$ cat src/rtl/mux4_arb_pkg.sv
// Shared types, constants and index helpers for the 4-requester round-robin arbiter.
package mux4_arb_pkg;

    localparam int NUM_REQ = 4;
    localparam int IDX_W   = 2;

    typedef logic [NUM_REQ-1:0] vec_t;
    typedef logic [IDX_W-1:0]   idx_t;

    typedef enum logic {
        IDLE  = 1'b0,
        GRANT = 1'b1
    } state_e;

    // Binary index of a one-hot vector; all-zero maps to index 0.
    function automatic idx_t onehot_to_idx(input vec_t oh);
        idx_t idx;
        idx = '0;
        for (int i = 0; i < NUM_REQ; i++) begin
            if (oh[i]) begin
                idx = idx_t'(i);
            end
        end
        return idx;
    endfunction

    // One-hot vector with only bit idx set.
    function automatic vec_t idx_to_onehot(input idx_t idx);
        return vec_t'(1) << idx;
    endfunction

    // Index `off` positions after `base`, wrapping modulo NUM_REQ.
    function automatic idx_t idx_add(input idx_t base, input int off);
        return idx_t'(base + off[IDX_W-1:0]);
    endfunction

endpackage

$ cat src/rtl/mux4_rr_arbiter_if.sv
// Request/grant/select bundle between the requesters and the arbiter.
interface mux4_rr_arbiter_if;
    import mux4_arb_pkg::*;

    vec_t req;
    vec_t grant;
    logic select0;
    logic select1;
    logic busy;

    // Requester side: drives requests, observes grant and mux selects.
    modport master (
        output req,
        input  grant,
        input  select0,
        input  select1,
        input  busy
    );

    // Arbiter side.
    modport slave (
        input  req,
        output grant,
        output select0,
        output select1,
        output busy
    );

endinterface

$ cat src/rtl/rr_pick4.sv
// Combinational round-robin pick: scans upward from ptr+1 with wrap and returns
// the first active request, optionally ignoring one excluded index.
module rr_pick4
    import mux4_arb_pkg::*;
(
    input  vec_t req,
    input  idx_t ptr,
    input  logic excl_en,
    input  idx_t excl_idx,
    output logic found,
    output idx_t win_idx
);

    // First eligible requester after ptr in round-robin order.
    always_comb begin
        // NOTE: every output gets a default before the loop so no path leaves it unassigned (no latch).
        found   = 1'b0;
        win_idx = '0;
        for (int k = 1; k <= NUM_REQ; k++) begin
            if (!found && req[idx_add(ptr, k)] &&
                !(excl_en && (idx_add(ptr, k) == excl_idx))) begin
                found   = 1'b1;
                win_idx = idx_add(ptr, k);
            end
        end
    end

endmodule

$ cat src/rtl/mux4_rr_arbiter.sv
// Round-robin arbiter driving the selects of a shared 4:1 mux, with a
// per-tenure burst limit. All outputs come from flops; req only feeds next state.
module mux4_rr_arbiter
    import mux4_arb_pkg::*;
#(
    parameter int MAX_BURST = 4
) (
    input  logic               clk,
    input  logic               reset,
    mux4_rr_arbiter_if.slave   bus
);

    localparam int               CNT_W   = (MAX_BURST > 1) ? $clog2(MAX_BURST) : 1;
    localparam logic [CNT_W-1:0] CNT_MAX = CNT_W'(MAX_BURST - 1);

    state_e           state_q, state_d;
    idx_t             ptr_q,   ptr_d;
    logic [CNT_W-1:0] cnt_q,   cnt_d;
    vec_t             grant_q, grant_d;
    idx_t             sel_q,   sel_d;

    idx_t holder;
    logic holder_req;
    logic expiry;
    logic pick_found;
    idx_t pick_idx;

    // The holder is whoever owns the registered grant; ptr_q tracks the same index.
    assign holder     = onehot_to_idx(grant_q);
    assign holder_req = bus.req[holder];
    assign expiry     = (state_q == GRANT) && holder_req && (cnt_q == CNT_MAX);

    // One picker serves idle arbitration, release and burst expiry; only
    // expiry excludes the current holder.
    rr_pick4 u_pick (
        .req      (bus.req),
        .ptr      (ptr_q),
        .excl_en  (expiry),
        .excl_idx (holder),
        .found    (pick_found),
        .win_idx  (pick_idx)
    );

    // Next-state and next-output logic for the IDLE/GRANT controller.
    always_comb begin
        state_d = state_q;
        ptr_d   = ptr_q;
        cnt_d   = cnt_q;
        grant_d = grant_q;
        sel_d   = sel_q;

        case (state_q)
            IDLE: begin
                if (pick_found) begin
                    state_d = GRANT;
                    ptr_d   = pick_idx;
                    cnt_d   = '0;
                    grant_d = idx_to_onehot(pick_idx);
                    sel_d   = pick_idx;
                end else begin
                    grant_d = '0;
                end
            end

            GRANT: begin
                if (!holder_req || expiry) begin
                    if (pick_found) begin
                        // Direct hand-off, no idle gap.
                        ptr_d   = pick_idx;
                        cnt_d   = '0;
                        grant_d = idx_to_onehot(pick_idx);
                        sel_d   = pick_idx;
                    end else if (!holder_req) begin
                        // Nobody left: drop grant, keep selects so the mux output is stable.
                        state_d = IDLE;
                        cnt_d   = '0;
                        grant_d = '0;
                    end else begin
                        // Burst expired with no competitor: holder starts a fresh burst.
                        cnt_d = '0;
                    end
                end else begin
                    cnt_d = cnt_q + 1'b1;
                end
            end

            default: begin
                state_d = IDLE;
                grant_d = '0;
            end
        endcase
    end

    // State, pointer, burst counter and output registers.
    always_ff @(posedge clk or posedge reset) begin
        if (reset) begin
            state_q <= IDLE;
            ptr_q   <= idx_t'(NUM_REQ - 1);
            cnt_q   <= '0;
            grant_q <= '0;
            sel_q   <= '0;
        end else begin
            // NOTE: sequential state uses non-blocking assignments so every flop samples pre-edge values.
            state_q <= state_d;
            ptr_q   <= ptr_d;
            cnt_q   <= cnt_d;
            grant_q <= grant_d;
            sel_q   <= sel_d;
        end
    end

    assign bus.grant   = grant_q;
    assign bus.select0 = sel_q[0];
    assign bus.select1 = sel_q[1];
    assign bus.busy    = |grant_q;

endmodule
$ cat src/flat_wrapper.sv
// flat-port wrapper written by rule: the top's interface ports become plain ports
module mux4_rr_arbiter_flat import mux4_arb_pkg::*;
#(
    parameter int MAX_BURST = 4
)
  (clk, reset, bus_req, bus_grant, bus_select0, bus_select1, bus_busy);
  mux4_rr_arbiter_if bus_i ();
  input  logic clk;
  input  logic reset;
  input wire logic [$bits(bus_i.req)-1:0] bus_req;
  output wire logic [$bits(bus_i.grant)-1:0] bus_grant;
  output wire logic [$bits(bus_i.select0)-1:0] bus_select0;
  output wire logic [$bits(bus_i.select1)-1:0] bus_select1;
  output wire logic [$bits(bus_i.busy)-1:0] bus_busy;
  assign bus_i.req = bus_req;
  assign bus_grant = bus_i.grant;
  assign bus_select0 = bus_i.select0;
  assign bus_select1 = bus_i.select1;
  assign bus_busy = bus_i.busy;
  mux4_rr_arbiter #(.MAX_BURST(MAX_BURST)) u_core (.clk(clk), .reset(reset), .bus(bus_i));
endmodule
$ cat config.mk
export PLATFORM = ihp-sg13g2
export DESIGN_NAME = mux4_rr_arbiter_flat
export DESIGN_NICKNAME = d
export VERILOG_FILES = /design/src/rtl/mux4_arb_pkg.sv /design/src/rtl/mux4_rr_arbiter_if.sv /design/src/rtl/rr_pick4.sv /design/src/rtl/mux4_rr_arbiter.sv /design/src/flat_wrapper.sv
export SDC_FILE = /design/constraint.sdc
export NUM_CORES = 1
export LEC_CHECK = 0
export BUFFER_PORTS_ARGS = -buffer_cell sg13g2_buf_2
export CAP_MARGIN = 15
export CORE_AREA = 22 22 86 89
export DETAILED_ROUTE_END_ITERATION = 12
export DIE_AREA = 0 0 108 111
export PLACE_DENSITY = 0.74
export SLEW_MARGIN = 20
export SYNTH_ARGS = -nofsm -noshare
export SYNTH_HDL_FRONTEND = slang
export SYNTH_SLANG_ARGS = --single-unit
$ cat constraint.sdc
create_clock -name clk -period 1.87 [get_ports clk]
set_input_delay 0.2805 -clock clk [delete_from_list [all_inputs] [get_ports clk]]
set_output_delay 0.2805 -clock clk [all_outputs]
set_load 0.02 [all_outputs]
# Word-level counts from Yosys, hierarchy flattened
# Index checks and enable logic that the tools add are counted.
dict set report classes {
  n_addsub 4
  n_mul 0
  div_mod_pow 0
  magnitude_cmp 5
  n_eq_ne 8
  shifts 1
  mux 40
  bitwise 1
  n_reduce_logical 24
}
# operator n
set ops {}
lappend ops {{2-bit 2-to-1 mux} 12}
lappend ops {{4-bit 2-to-1 mux} 4}
lappend ops {{2-bit by 3-bit less-than comparator with 1-bit output (second input constant)} 5}
lappend ops {{1-bit 2-to-1 mux} 14}
lappend ops {{1-bit logical AND} 13}
lappend ops {{2-bit case mux with 2 select lines} 3}
lappend ops {{1-bit binary-select mux with 2-bit select} 5}
lappend ops {{2-bit equality test} 4}
lappend ops {{1-bit logical NOT} 8}
lappend ops {{4-bit case mux with 2 select lines} 1}
lappend ops {{2-bit by 1-bit adder with 2-bit output (second input constant)} 2}
lappend ops {{2-bit adder (second input constant)} 2}
lappend ops {{4-bit OR reduction} 1}
lappend ops {{1-bit by 2-bit left shift with 4-bit output (first input constant)} 1}
lappend ops {{3-bit != test (second input constant)} 1}
lappend ops {{2-bit equality test (second input constant)} 1}
lappend ops {{2-bit by 1-bit != test with 1-bit output (second input constant)} 1}
lappend ops {{2-bit != test (second input constant)} 1}
lappend ops {{1-bit case mux with 2 select lines} 1}
lappend ops {{2-bit AND reduction} 1}
lappend ops {{1-bit logical OR} 1}
lappend ops {{1-bit NOT} 1}
dict set report word_totals {
  regBits 11
  latch_bits 0
  ram_bits 0
  rom_bits 0
  inputBits 6
  out_inout_bits 7
  wordCells 88
  mem_count 0
}

# Depth between registers and ports, before layout
# Gate-level depths: netlist of run 1.
dict set report depth {
  ltp_word 27
  depth_mapped 10
  ltp_nobuf 8
}

# By module
# A second synthesis of run 1 with hierarchy kept.
dict set report unflattened {
  cells_unflattened 119
  hier_area_um2 1700.0
}
# mod n_inst cells_per_inst area_each_um2 seq_area_each_um2
set by_module_without_submodules {}
lappend by_module_without_submodules {mux4_rr_arbiter 1 62 1037.8 538.9}
lappend by_module_without_submodules {rr_pick4 1 57 662.1 0.0}

# Least setup slack after synthesis of run 1
# Ideal clock, no wire load.
dict set report synth_path {
  path_kind {reg-to-reg}
  from {reg u_core.grant_q[3] (netlist: u_core.bus.grant[3])}
  to {reg u_core.grant_q[3] (netlist: u_core.bus.grant[3])}
  setup_time_ns 0.123
  arrival_ns 1.526
  t_required_ns 1.747
  slack_ns 0.221
  stages_incl_launch_ff 9
  n_path_buf 1
  synth_period_minus_slack_ns 1.649
  cell_sequence {dfrbpq_1 > buf_8 > nor2_1 > nand3_1 > nand3_1 > o21ai_1 > nand4_1 > a21oi_2 > mux2_2}
}
dict set report synth_via {
  elab_chain_cells 25
  elab_cells_between_ends 45
  classes_between {eq/ne: 6; shift: 1; mux: 15; reduce/logical: 23}
}
# item line_no
set synth_rtl {}
lappend synth_rtl {{start: declaration} mux4_rr_arbiter.sv:19} ;# vec_t grant_q, grant_d;
lappend synth_rtl {{start signal: assignment} mux4_rr_arbiter.sv:107} ;# grant_q <= grant_d;
lappend synth_rtl {{2-bit 2-to-1 mux *} mux4_arb_pkg.sv:20} ;# if (oh[i]) begin
lappend synth_rtl {{1-bit binary-select mux with 2-bit select} mux4_rr_arbiter.sv:30} ;# assign holder_req = bus.req[holder];
lappend synth_rtl {{1-bit 2-to-1 mux (not written as such)} mux4_rr_arbiter.sv:30}
lappend synth_rtl {{1-bit logical AND (2 in a row)} mux4_rr_arbiter.sv:31} ;# assign expiry = (state_q == GRANT) && holder_req && (cnt_q == CNT_MAX);
lappend synth_rtl {{1-bit logical AND} rr_pick4.sv:21} ;# !(excl_en && (idx_add(ptr, k) == excl_idx))) begin
lappend synth_rtl {{1-bit logical NOT} rr_pick4.sv:21}
lappend synth_rtl {{1-bit logical AND} rr_pick4.sv:20} ;# if (!found && req[idx_add(ptr, k)] &&
lappend synth_rtl {{1-bit 2-to-1 mux} rr_pick4.sv:20}
lappend synth_rtl {{(+7 left out)} -}
lappend synth_rtl {{1-bit 2-to-1 mux} rr_pick4.sv:20}
lappend synth_rtl {{1-bit logical NOT} rr_pick4.sv:20}
lappend synth_rtl {{1-bit logical AND (2 in a row)} rr_pick4.sv:20}
lappend synth_rtl {{2-bit 2-to-1 mux} rr_pick4.sv:20}
lappend synth_rtl {{1-bit by 2-bit left shift with 4-bit output} mux4_arb_pkg.sv:29} ;# return vec_t'(1) << idx;
lappend synth_rtl {{4-bit 2-to-1 mux} mux4_rr_arbiter.sv:67} ;# if (pick_found) begin
lappend synth_rtl {{4-bit 2-to-1 mux} mux4_rr_arbiter.sv:66} ;# if (!holder_req || expiry) begin
lappend synth_rtl {{4-bit case mux with 2 select lines} mux4_rr_arbiter.sv:52} ;# case (state_q)
# Every way passes the cells marked *; elsewhere a longest branch is shown, timed or not. The select of a mux whose other input is x is not followed.
# A chain may end at the register's enable or synchronous reset.

# Worst setup path in the final report of run 1
dict set report layout_path {
  from {reg u_core.grant_q[1] (netlist: u_core.bus.grant[1])}
  to {reg u_core.grant_q[0] (netlist: u_core.bus.grant[0])}
}
dict set report layout_via {
  elab_chain_cells 27
  elab_cells_between_ends 47
  classes_between {eq/ne: 6; shift: 1; mux: 17; reduce/logical: 23}
}
# item line_no
set layout_rtl {}
lappend layout_rtl {{1-bit 2-to-1 mux *} mux4_arb_pkg.sv:20}
lappend layout_rtl {{2-bit 2-to-1 mux * (2 in a row)} mux4_arb_pkg.sv:20}
lappend layout_rtl {{1-bit binary-select mux with 2-bit select} mux4_rr_arbiter.sv:30}
lappend layout_rtl {{1-bit 2-to-1 mux (not written as such)} mux4_rr_arbiter.sv:30}
lappend layout_rtl {{1-bit logical AND (2 in a row)} mux4_rr_arbiter.sv:31}
lappend layout_rtl {{1-bit logical AND} rr_pick4.sv:21}
lappend layout_rtl {{1-bit logical NOT} rr_pick4.sv:21}
lappend layout_rtl {{1-bit logical AND} rr_pick4.sv:20}
lappend layout_rtl {{(+8 left out)} -}
lappend layout_rtl {{1-bit 2-to-1 mux} rr_pick4.sv:20}
lappend layout_rtl {{1-bit logical NOT} rr_pick4.sv:20}
lappend layout_rtl {{1-bit logical AND (2 in a row)} rr_pick4.sv:20}
lappend layout_rtl {{2-bit 2-to-1 mux} rr_pick4.sv:20}
lappend layout_rtl {{1-bit by 2-bit left shift with 4-bit output} mux4_arb_pkg.sv:29}
lappend layout_rtl {{4-bit 2-to-1 mux} mux4_rr_arbiter.sv:67}
lappend layout_rtl {{4-bit 2-to-1 mux} mux4_rr_arbiter.sv:66}
lappend layout_rtl {{4-bit case mux with 2 select lines} mux4_rr_arbiter.sv:52}
# Marked as above.

==> results of run 1 <==
## where the power goes
group	switching, mW	internal [mW]
Sequential	0.0727	0.472
Clock	0.0454	0.0336
Combinational	0.528	0.392
## layout by cell type, fill, tap and decap left out
cell | Yosys | layout
nor3_1 | 4 | 4
nand3_1 | 7 | 7
nor2b_1 | 3 | 3
nand4_1 | 1 | 1
a21oi_1 | 14 | 14
nor2_1 | 7 | 7
and3_1 | 3 | 3
dfrbpq_1 | 11 | 11
buf_2 | 1 | 17
o21ai_1 | 18 | 18
buf_1 | 1 | 10
mux2_2 | 2 | 2
a21oi_2 | 1 | 1
a22oi_1 | 4 | 4
inv_1 | 6 | 7
or4_2 | 1 | 1
mux2_1 | 5 | 5
nand2_1 | 9 | 9
or2_2 | 1 | 1
nor4_1 | 1 | 1
xnor2_1 | 2 | 2
a21o_1 | 8 | 8
a221oi_1 | 2 | 2
and2_1 | 7 | 7
nand2b_1 | 7 | 7
## final timing paths
check,startpoint,end,slack (ns),depth (start not counted)
max,u_core.bus.grant[1],u_core.bus.grant[0],0.15,9
min,u_core.sel_q[1],u_core.sel_q[1],0.30,2
max reg2reg,u_core.bus.grant[1],u_core.bus.grant[0],0.15,9
min reg2reg,u_core.sel_q[1],u_core.sel_q[1],0.30,2
max in group asynchronous,reset,u_core.ptr_q[1],1.22,3
min in group asynchronous,reset,u_core.cnt_q[0],0.37,2
## area by class of cell
type / count / area (um^2) / share of cell area (%)
clock inverter: 1 / 5.443 / 0.2865
inverter: 6 / 32.66 / 1.719
sequential: 11 / 538.9 / 28.37
timing repair buffer: 24 / 199.6 / 10.51
multi-input combinational: 107 / 1096 / 57.69
clock buffer: 3 / 27.22 / 1.433
## logic make-up after synthesis
kind of cell           count (synthesis)  synth area share (%)
AND/OR/NAND/NOR                       51                 25.77
AO/OA/AOI/OAI                         47                 26.99
buffers and inverters                 13                 7.874
flip-flops                            11                 30.37
multiplexers                           7                 7.363
XOR/XNOR                               2                 1.636
## metal layers
| layer | wire (um) | vias up | global-route usage, % |
|---|---|---|---|
| Metal5 | 0 | - | 0 |
| Metal2 | 1781 | 456 | 9.759 |
| Metal1 | - | 517 | - |
| Metal4 | 54 | 0 | 0.08167 |
| Metal3 | 1375 | 19 | 5.559 |
## sequential cells by signal, indices dropped and copies added (netlist names)
name,count
u_core.bus.grant,4
u_core.cnt_q,2
u_core.ptr_q,2
u_core.sel_q,2
u_core.state_q,1
## through the flow
stage	utilization, %	hold slack, ns	setup WS [ns]
floorplan	-	0.2860	0.2206
global placement	45.51	0.2849	0.2190
detailed placement	45.51	0.2931	0.1891
CTS	46.31	0.3113	0.1827
global route	46.31	0.3290	0.04743
finish	46.31	0.3036	0.1549
## synthesized netlist by cell type, types with 4 or more instances
library cell and n:
o21ai_1 18, a21oi_1 14, dfrbpq_1 11, nand2_1 9, a21o_1 8, and2_1 7
nand2b_1 7, nand3_1 7, nor2_1 7, inv_1 6, mux2_1 5, a22oi_1 4
nor3_1 4
## critical path, cell delays in order (launching register included)
cell	delay (ns)
dfrbpq_1	0.27
nor2b_1	0.19
nor3_1	0.07
o21ai_1	0.20
o21ai_1	0.14
buf_1	0.14
a22oi_1	0.09
o21ai_1	0.11
nor3_1	0.22
a21o_1	0.16
==> metrics.md, run 1 <==
| Metric | Value |
|---|---|
| Status | `complete, no violations` |
| Seq cells post-synth | `11` |
| Initial antenna violation count | `0` |
| Worst min path class | `register to register` |
| CTS H-tree lvls | `1` |
| Vias per cell | `between 6 and 7` |
| Routability-driven placement congestion ratio | `0.4728` |
| Crit path capture type | `register` |
| Endpoints failing setup | `0` |
| Post-route setup TNS | `0 ns` |
| First-pass GRT wire length | `5148 um` |
| Syn Inst Count | `131` |
| Worst slew pin tran | `approximately 0.23 ns` |
| CTS tree | `done` |
| Area after DPL | `1867 um^2` |
| Worst Path Required | `1.92 ns` |
| Gr usage total | `3.691%` |
| Share of cells above drive strength 1 | `14.47%` |
| Antenna Cells | `0` |
| DRT iter0 DRCs | `61` |
| Remaining global-route overflow | `0` |
| Row Count | `17` |
| # IOs | `13` |
| Finished Layout Cells | `152` |
| Area of the die | `11,990 um^2` |
| Max cap viols | `0` |
| Max Clock Freq | `583.1 MHz` |
| Pleak | `143.7 nW` |
| Register area share after synthesis | `30.37%` |
| Fin crit period | `1.715 ns` |
| Core area | `4102 um^2` |
| Max-fanout violation count | `0` |
| Fin area | `1900 um^2` |
| Antenna violation net count after detailed routing | `0` |
| Number of remaining DRC errors | `0` |
| Worst-path clk slew | `approximately 0.06 ns` |
| Inserted Clock Buffers | `3` |
| Vias | `992` |
| RSZ-0062 raised after global routing | `false` |
| Top post-synthesis cells by area | `dfrbpq_1 30%, o21ai_1 9.2%, a21oi_1 7.2%, a21o_1 5.7%, mux2_1 5.1%` |
| Post-synth top area cell | `dfrbpq_1` |
| Post-DP HPWL | `around 2600 um` |
| Mapped Area | `between 1500 and 2000 um^2` |
| Total number of yosys warnings | `1` |
| DRT Pass-1 Iters | `4` |
| WL per Instance | `21.13 um` |
| Top_reg_cell synth | `dfrbpq_1` |
| Die Span X | `108 um` |
| Placed cell count | `~150` |
| Slew Limit Headroom | `~91%` |
| Setup CP Type | `register to register` |
| Crit share post-route | `91.72%` |
| Syn avg cell area | `around 14 um^2` |
| Skew final | `0.004956 ns` |
| Clock Path Buffers | `2` |
| Clk sinks | `11` |
| # hold bufs at CTS | `0` |
| Buffer count from post-CTS setup fixing | `0` |
| Largest net degree at the start of global routing | `9` |
| Area share of the largest cell type after synthesis | `30.37%` |
| Tap cells | `0` |
| Count of buffers from port buffering | `12` |
| Net count of the mapped netlist | `137` |
| Clock Latency Late Sink | `0.16 ns` |
| Peak supply drop | `9471 uV` |
| Startpoint class of the critical path | `register` |
| DIE HEIGHT | `111 um` |
| Resize count post-CTS | `0` |
| Initial Utilization | `43.26%` |
| Worst endpoint data arrival time | `1.76 ns` |
| Worst-path maximum fanout | `8` |
| Area grow syn2layout | `7.055%` |
| Vias in the first global route | `921` |
| Final Power | `roughly 1.5 mW` |
| Root buffer cell | `buf_2` |
| Fin nets | `159` |
| Power Density | `812.6 nW/um^2` |
| Fillcell total | `264` |
| Overall routed net length | `between 3000 and 4000 um` |
| Count of cell types in the netlist | `27` |
| Final Max Slew Viols | `0` |
| Final hold vios | `0` |
Power figures use the tool's default switching activity.
==> run 2, diff against run 1 <==
ABC_AREA = 1   (was default)
CORE_AREA = 22 22 85 88   (was 22 22 86 89)
DIE_AREA = 0 0 107 110   (was 0 0 108 111)
PLACE_DENSITY = 0.69   (was 0.74)
==> run 2 against run 1 <==
Sequential cell count did not move. Setup slack improved by 0.062 ns. Routed wire length fell by 17%. Die area shrank 1.8%. Register-to-register slack improved by 0.06 ns. Via count decreased by 19%. Worst hold slack lost 0.016 ns. Sequential share of layout area grew 3.7 points. Synthesized area down 14%. Cell count decreased by 5.3%.
==> metrics.md, run 2 <==
| Metric | Value |
|---|---|
| Tap cells | `0 (unchanged)` |
| Root buffer cell | `buf_2` |
| Max FFs per register | `4 (unchanged)` |
| GRT busiest layer | `Metal2` |
| Max Clock Freq | `605.1 MHz (+3.8%)` |
| Remaining global-route overflow | `0 (unchanged)` |
| Total number of yosys warnings | `1 (unchanged)` |
| Crit share post-route | `88.38% (-3.3 points)` |
| Post-DP HPWL | `2179 um (-17%)` |
| Area grow syn2layout | `10.10%` |
| Dominant cell by count in the synthesized netlist | `nand2_1` |
| Post-synth top area cell | `dfrbpq_1` |
| Total area of multi-input combinational cells | `845.5 um^2 (-23%)` |
| Clk sinks | `11 (unchanged)` |
| First-pass GRT wire length | `4334 um (-16%)` |
| Metal2 Use GR | `10.25% (+0.49 points)` |
| Area of the die | `11,770 um^2 (-1.8%)` |
| Worst-path clk slew | `0.07 ns (about the same)` |
| DIE HEIGHT | `110 um (-0.90%)` |
| Top post-synthesis cells by area | `dfrbpq_1 35%, nand2_1 14%, o21ai_1 6.5%, nand2_2 6.4%, nand3_1 4.8%` |
| Seq cells post-synth | `11 (unchanged)` |
| Routability-driven placement congestion ratio | `0.4661 (-1.4%)` |
| DRT Pass-1 Iters | `4 (unchanged)` |
| Endpoints failing setup | `0 (unchanged)` |
| Startpoint class of the critical path | `register` |
| Core area | `4041 um^2 (-1.5%)` |
| Area share of the largest cell type after synthesis | `35.27% (+4.9 points)` |
| Skew final | `0.004995 ns (+0.00003896 ns)` |
| Critical Path Max Stage Delay | `0.27 ns (about the same)` |
| Syn avg cell area | `12.42 um^2 (-8.3%)` |
| Most used cell, CP | `nand2_1` |
| Commonest non-fill, non-tap cells in the layout | `30 x nand2_1, 16 x buf_2, 12 x inv_1, 11 x o21ai_1, 11 x dfrbpq_1` |
| Core Util, Final | `41.63% (-4.7 points)` |
| Vias | `803 (-19%)` |
| Gr usage total | `3.370% (-0.32 points)` |
| Status | `complete, no violations` |
| Worst Path Required | `1.92 ns (about the same)` |
| CTS tree | `done` |
| Metal4 usage | `0% (-0.082 points)` |
| Antenna Cells | `0 (unchanged)` |
| Synth cell count leaders | `30 x nand2_1, 11 x dfrbpq_1, 11 x inv_1, 11 x o21ai_1` |
| Count of buffers from port buffering | `12 (unchanged)` |
| # IOs | `13 (unchanged)` |
| Resize count post-CTS | `0 (unchanged)` |
| Worst min path class | `register to register` |
| Clock Latency Late Sink | `0.16 ns (about the same)` |
| Vias in the first global route | `757 (-18%)` |
| Fillcell total | `284 (+7.6%)` |
| CTS H-tree lvls | `1 (unchanged)` |
| CP max-delay cell | `dfrbpq_1` |
| Fin nets | `151 (-5.0%)` |
| Crit path capture type | `register` |
| Vias per cell | `5.576 (-15%)` |
| Flip-flop and latch area | `538.9 um^2 (unchanged)` |
| Max-fanout violation count | `0 (unchanged)` |
| Critical path, cell by cell | `buf_1 -> nand2_1 -> o21ai_1 -> nand2_1 -> o21ai_1 -> nor2b_1 -> nand4_1 -> nand2_1 -> nand2_1 -> nor2_1 -> nand2_1 -> nand2_1` |
| Slew Limit Headroom | `91.12% (+0.45 points)` |
| Worst-path maximum fanout | `8 (unchanged)` |
| Number of remaining DRC errors | `0 (unchanged)` |
| Count of cell types in the netlist | `25 (-7.4%)` |
| Inserted Clock Buffers | `3 (unchanged)` |
| Overall routed net length | `2659 um (-17%)` |
| WL per Instance | `18.47 um (-13%)` |
| Post-route setup TNS | `0 ns (unchanged)` |
| GR Layer Usage Metal3 | `3.949% (-1.6 points)` |
| Die Span X | `107 um (-0.93%)` |
| Register area share after synthesis | `35.27% (+4.9 points)` |
| Initial Utilization | `37.81% (-5.4 points)` |
| Initial antenna violation count | `0 (unchanged)` |
| Clock Path Buffers | `2 (unchanged)` |
| Commonest non-fill, non-tap cell in the layout | `nand2_1` |
| Worst reg-to-reg path cell count | `12 (+3)` |
| Top_reg_cell synth | `dfrbpq_1` |
| Setup CP Type | `register to register` |
| Row Count | `17 (unchanged)` |
| Net count of the mapped netlist | `129 (-5.8%)` |
| Worst endpoint data arrival time | `1.71 ns (-0.05 ns)` |
| Largest net degree at the start of global routing | `9 (unchanged)` |
| Worst slew pin tran | `0.2228 ns (-0.01119 ns)` |
| Antenna violation net count after detailed routing | `0 (unchanged)` |
| Max cap viols | `0 (unchanged)` |
| Hold path depth | `2 (unchanged)` |
| Final hold vios | `0 (unchanged)` |
| Syn Inst Count | `123 (-6.1%)` |
| RSZ-0062 raised after global routing | `false` |
| Final Max Slew Viols | `0 (unchanged)` |
| Share of cells above drive strength 1 | `21.53% (+7.1 points)` |
| Mapped Area | `1528 um^2 (-14%)` |
| Fin crit period | `1.653 ns (-0.06235 ns)` |
| DRT iter0 DRCs | `47 (-23%)` |
[run 2: changes by cell type in the layout (fill, tap and decap cells not counted), moves of 6 or more]
cell / before / now
and2_1: 7 / 1
nand2_2: 0 / 9
a21o_1: 8 / 1
o21ai_1: 18 / 11
a21oi_1: 14 / 7
nand2_1: 9 / 30
[run 2: cells by family (layout without fill, tap and decap cells)]
logic type                Yosys count  after routing  synth area share, %
AOI/OAI and AO/OA                  19             19                11.52
xor gates and xnor gates            4              4                3.800
DFF                                11             11                35.27
and+or+nand+nor                    71             71                40.02
buffers and inverters              18             39                9.382
[run 2: cell type report]
class	count	area share, %
multi-input combinational	94	50.27
inverter	15	5.717
clock inverter	1	0.3236
sequential	11	32.04
timing repair buffer	20	10.03
clock buffer	3	1.618
[run 2: worst max-delay path: cells and delay by family (launching register included)]
kind / cells / cell delay, ns
flops: 1 / 0.27
simple gates: 9 / 0.97
compound gates: 2 / 0.13
buf+inv: 1 / 0.18
[run 2: timing repair]
action	in CTS	in global routing
setup buffers	0	3
setup endpoints to repair	0	7
hold buffers	0	0
[run 2: metrics by stage]
stage               cells  setup slack (ns)  instance area [um^2]  hold slack (ns)
CTS                   141            0.1267                  1658           0.2918
finish                144            0.2172                  1682           0.2879
detailed placement    137           0.05702                  1626           0.2751
global placement      137            0.1149                  1626           0.2728
global route          144          0.003652                  1682           0.3114
floorplan             123            0.3089                  1528           0.2614
[run 2: final timing paths]
kind,slack [ns],from,endpoint
hold / removal,0.29,u_core.cnt_q[1],u_core.cnt_q[1]
setup / recovery,0.22,u_core.ptr_q[0],u_core.bus.grant[1]
min in group asynchronous,0.37,reset,u_core.cnt_q[1]
hold reg to reg,0.29,u_core.cnt_q[1],u_core.cnt_q[1]
max in group asynchronous,1.21,reset,u_core.sel_q[1]
setup reg to reg,0.22,u_core.ptr_q[0],u_core.bus.grant[1]
[run 2: routing by layer]
layer   share of wire [%]  routed length (um)
Metal5               0.90                  24
Metal2                 63                1681
Metal4                4.1                 110
Metal3                 32                 843
Power of run 2 is not shown: default switching activity piles up to over one toggle a cycle in this logic, so the estimate is an artifact.
==> run 3, diff against run 2 <==
CORE_AREA = 20 20 83 86   (was 22 22 85 88)
DIE_AREA = 0 0 103 106   (was 0 0 107 110)
TNS_END_PERCENT = 20   (was default)
==> run 3 against run 2 <==
Die area is 7.2% lower. Maximum frequency is 0.46% lower. Sequential cell count stayed put. Non-clock buffer count is 1 lower. Cell area is 0.43% lower. Clock skew is 0.0034 ns higher.
==> metrics.md, run 3 (same netlist as run 2, synthesis figures left out) <==
| Metric | Value |
|---|---|
| Antenna Cells | `0 (unchanged)` |
| Max FFs per register | `4 (unchanged)` |
| Status | `complete, no violations` |
| R2R setup slack | `0.21 ns (about the same)` |
| CTS H-tree lvls | `1 (unchanged)` |
| Crit share post-route | `88.79% (+0.41 points)` |
| Remaining global-route overflow | `0 (unchanged)` |
| Fin crit period | `1.660 ns (+0.007641 ns)` |
| Crit path max-delay family | `simple AND/OR/NAND/NOR gates` |
| # IOs | `13 (unchanged)` |
| Overall routed net length | `2664 um (+0.19%)` |
| Core area | `3774 um^2 (-6.6%)` |
| Most used cell, CP | `nand2_2` |
| Vias | `811 (+1.0%)` |
| Worst-path clk slew | `0.07 ns (about the same)` |
| Crit path capture type | `register` |
| Number of remaining DRC errors | `0 (unchanged)` |
| Clk sinks | `11 (unchanged)` |
| Vias in the first global route | `795 (+5.0%)` |
| Worst endpoint data arrival time | `1.72 ns (about the same)` |
| Slew Limit Headroom | `92.03% (+0.92 points)` |
| Reg2Reg Capture Point | `u_core.bus.grant[1]` |
| Flip-flop and latch area | `538.9 um^2 (unchanged)` |
| DRT iter0 DRCs | `87 (+85%)` |
| Root buffer cell | `buf_2` |
| Commonest non-fill, non-tap cells in the layout | `30 x nand2_1, 16 x buf_2, 12 x inv_1, 11 x o21ai_1, 11 x dfrbpq_1` |
| Post-route setup TNS | `0 ns (unchanged)` |
| Antenna violation net count after detailed routing | `0 (unchanged)` |
| CP endpoint | `u_core.bus.grant[1]` |
| First-pass GRT wire length | `4564 um (+5.3%)` |
| DRT Pass-1 Iters | `4 (unchanged)` |
| Worst slew pin tran | `0.1998 ns (-0.02300 ns)` |
| Endpoints failing setup | `0 (unchanged)` |
| Skew final | `0.008430 ns (+0.003436 ns)` |
| Count of buffers from port buffering | `12 (unchanged)` |
| Wl on Metal2 | `1468 um (-13%)` |
| RSZ-0062 raised after global routing | `false` |
| Max Clock Freq | `602.3 MHz (-0.46%)` |
| Initial antenna violation count | `0 (unchanged)` |
| Max-fanout violation count | `0 (unchanged)` |
| Total area of multi-input combinational cells | `845.5 um^2 (unchanged)` |
| Final Max Slew Viols | `0 (unchanged)` |
| Reg2reg start | `u_core.bus.grant[1]` |
| Inserted Clock Buffers | `3 (unchanged)` |
| WL per Instance | `18.63 um (+0.89%)` |
| CP max-delay cell | `dfrbpq_1` |
| Share of cells above drive strength 1 | `21.68% (+0.15 points)` |
| Area of the die | `10,920 um^2 (-7.2%)` |
| # hold bufs at CTS | `0 (unchanged)` |
| Commonest non-fill, non-tap cell in the layout | `nand2_1` |
| Startpoint class of the critical path | `register` |
| Fillcell total | `243 (-14%)` |
| Die Span X | `103 um (-3.7%)` |
| Initial Utilization | `40.48% (+2.7 points)` |
| Final hold vios | `0 (unchanged)` |
| Area grow syn2layout | `9.620%` |
| Largest net degree at the start of global routing | `9 (unchanged)` |
| WL Metal3 | `1119 um (+33%)` |
| Row Count | `16 (-1)` |
| Worst reg-to-reg path cell count | `15 (+3)` |
| Gr usage total | `3.776% (+0.41 points)` |
| Fin nets | `150 (-0.66%)` |
| Clock Latency Late Sink | `0.17 ns (about the same)` |
| Routability-driven placement congestion ratio | `0.5124 (+9.9%)` |
| Tap cells | `0 (unchanged)` |
| Worst min path class | `register to register` |
| Worst Path Required | `1.93 ns (about the same)` |
| Post-DP HPWL | `2201 um (+0.99%)` |
| Max cap viols | `0 (unchanged)` |
| Metal4 WL | `75 um (-32%)` |
| Origin of the worst setup path | `u_core.bus.grant[1]` |
| Critical path, cell by cell | `nand2_2 -> nand2_2 -> nand2_1 -> nand2_2 -> nand3_1 -> nor2b_2 -> nand3_1 -> nand2_2 -> nand3_1 -> o21ai_1 -> buf_1 -> nand2_2 -> inv_4 -> nand2_1 -> nand2_1` |
| CP bufs+invs | `2 (+1)` |
| Clock Path Buffers | `2 (unchanged)` |
| CTS tree | `done` |
| Setup CP Type | `register to register` |
| CP Depth | `15 (+3)` |
| Vias per cell | `5.671 (+1.7%)` |
| Critical Path Max Stage Delay | `0.25 ns (-0.02 ns)` |
| DIE HEIGHT | `106 um (-3.6%)` |
| Worst-path maximum fanout | `5 (-3)` |
-- run 3: changes by cell type in the layout (fill, tap and decap cells not counted) --
| cell | delta |
|---|---|
| buf_1 | -1 |
-- run 3: per-layer routing --
metal	share of wire, %	vias up	track usage, %
Metal4	2.8	0	0
Metal2	55	350	10.16
Metal5	0	-	0
Metal1	-	445	-
Metal3	42	16	5.629
-- run 3: worst min-delay path by stage --
| stage | start | endpoint | slack [ns] | depth (start not counted) |
|---|---|---|---|---|
| after floorplan | u_core.cnt_q[1] | u_core.cnt_q[1] | 0.26 | 2 |
| after global placement | u_core.cnt_q[1] | u_core.cnt_q[1] | 0.27 | 2 |
| after detailed placement | u_core.cnt_q[1] | u_core.cnt_q[1] | 0.28 | 2 |
| after CTS | u_core.cnt_q[1] | u_core.cnt_q[1] | 0.29 | 2 |
| after global routing | u_core.cnt_q[1] | u_core.cnt_q[1] | 0.31 | 2 |
| final | u_core.cnt_q[1] | u_core.cnt_q[1] | 0.29 | 2 |
-- run 3: layout make-up --
class / instances / area share (%)
Clock buffer: 3 / 1.625
Clock inverter: 1 / 0.3250
Inverter: 15 / 5.742
Multi-Input combinational cell: 94 / 50.49
Sequential cell: 11 / 32.18
Timing Repair Buffer: 19 / 9.643
-- run 3: timing repair --
action | 4_1_cts | 5_1_grt
endpoints found under the setup margin | 0 | 5
setup buffers | 0 | 3
gates resized for setup | 0 | 1
-- run 3: through the flow --
stage / hold WS [ns] / utilization [%] / std cells / instance area (um^2) / setup slack [ns]
after floorplan: 0.2614 / - / 123 / 1528 / 0.3089
after global placement: 0.2748 / 42.88 / 136 / 1618 / 0.1324
after detailed placement: 0.2760 / 42.88 / 136 / 1618 / 0.07801
after CTS: 0.2937 / 43.75 / 140 / 1651 / 0.1390
after global routing: 0.3100 / 44.38 / 143 / 1675 / 0.001380
final: 0.2891 / 44.38 / 143 / 1675 / 0.2096
-- run 3: tightest hold or removal path: stages (launching register included) --
cell      delay (ns)
dfrbpq_1        0.19
a21oi_1         0.04
a21oi_1         0.03
Power of run 3 is left out for the same reason.
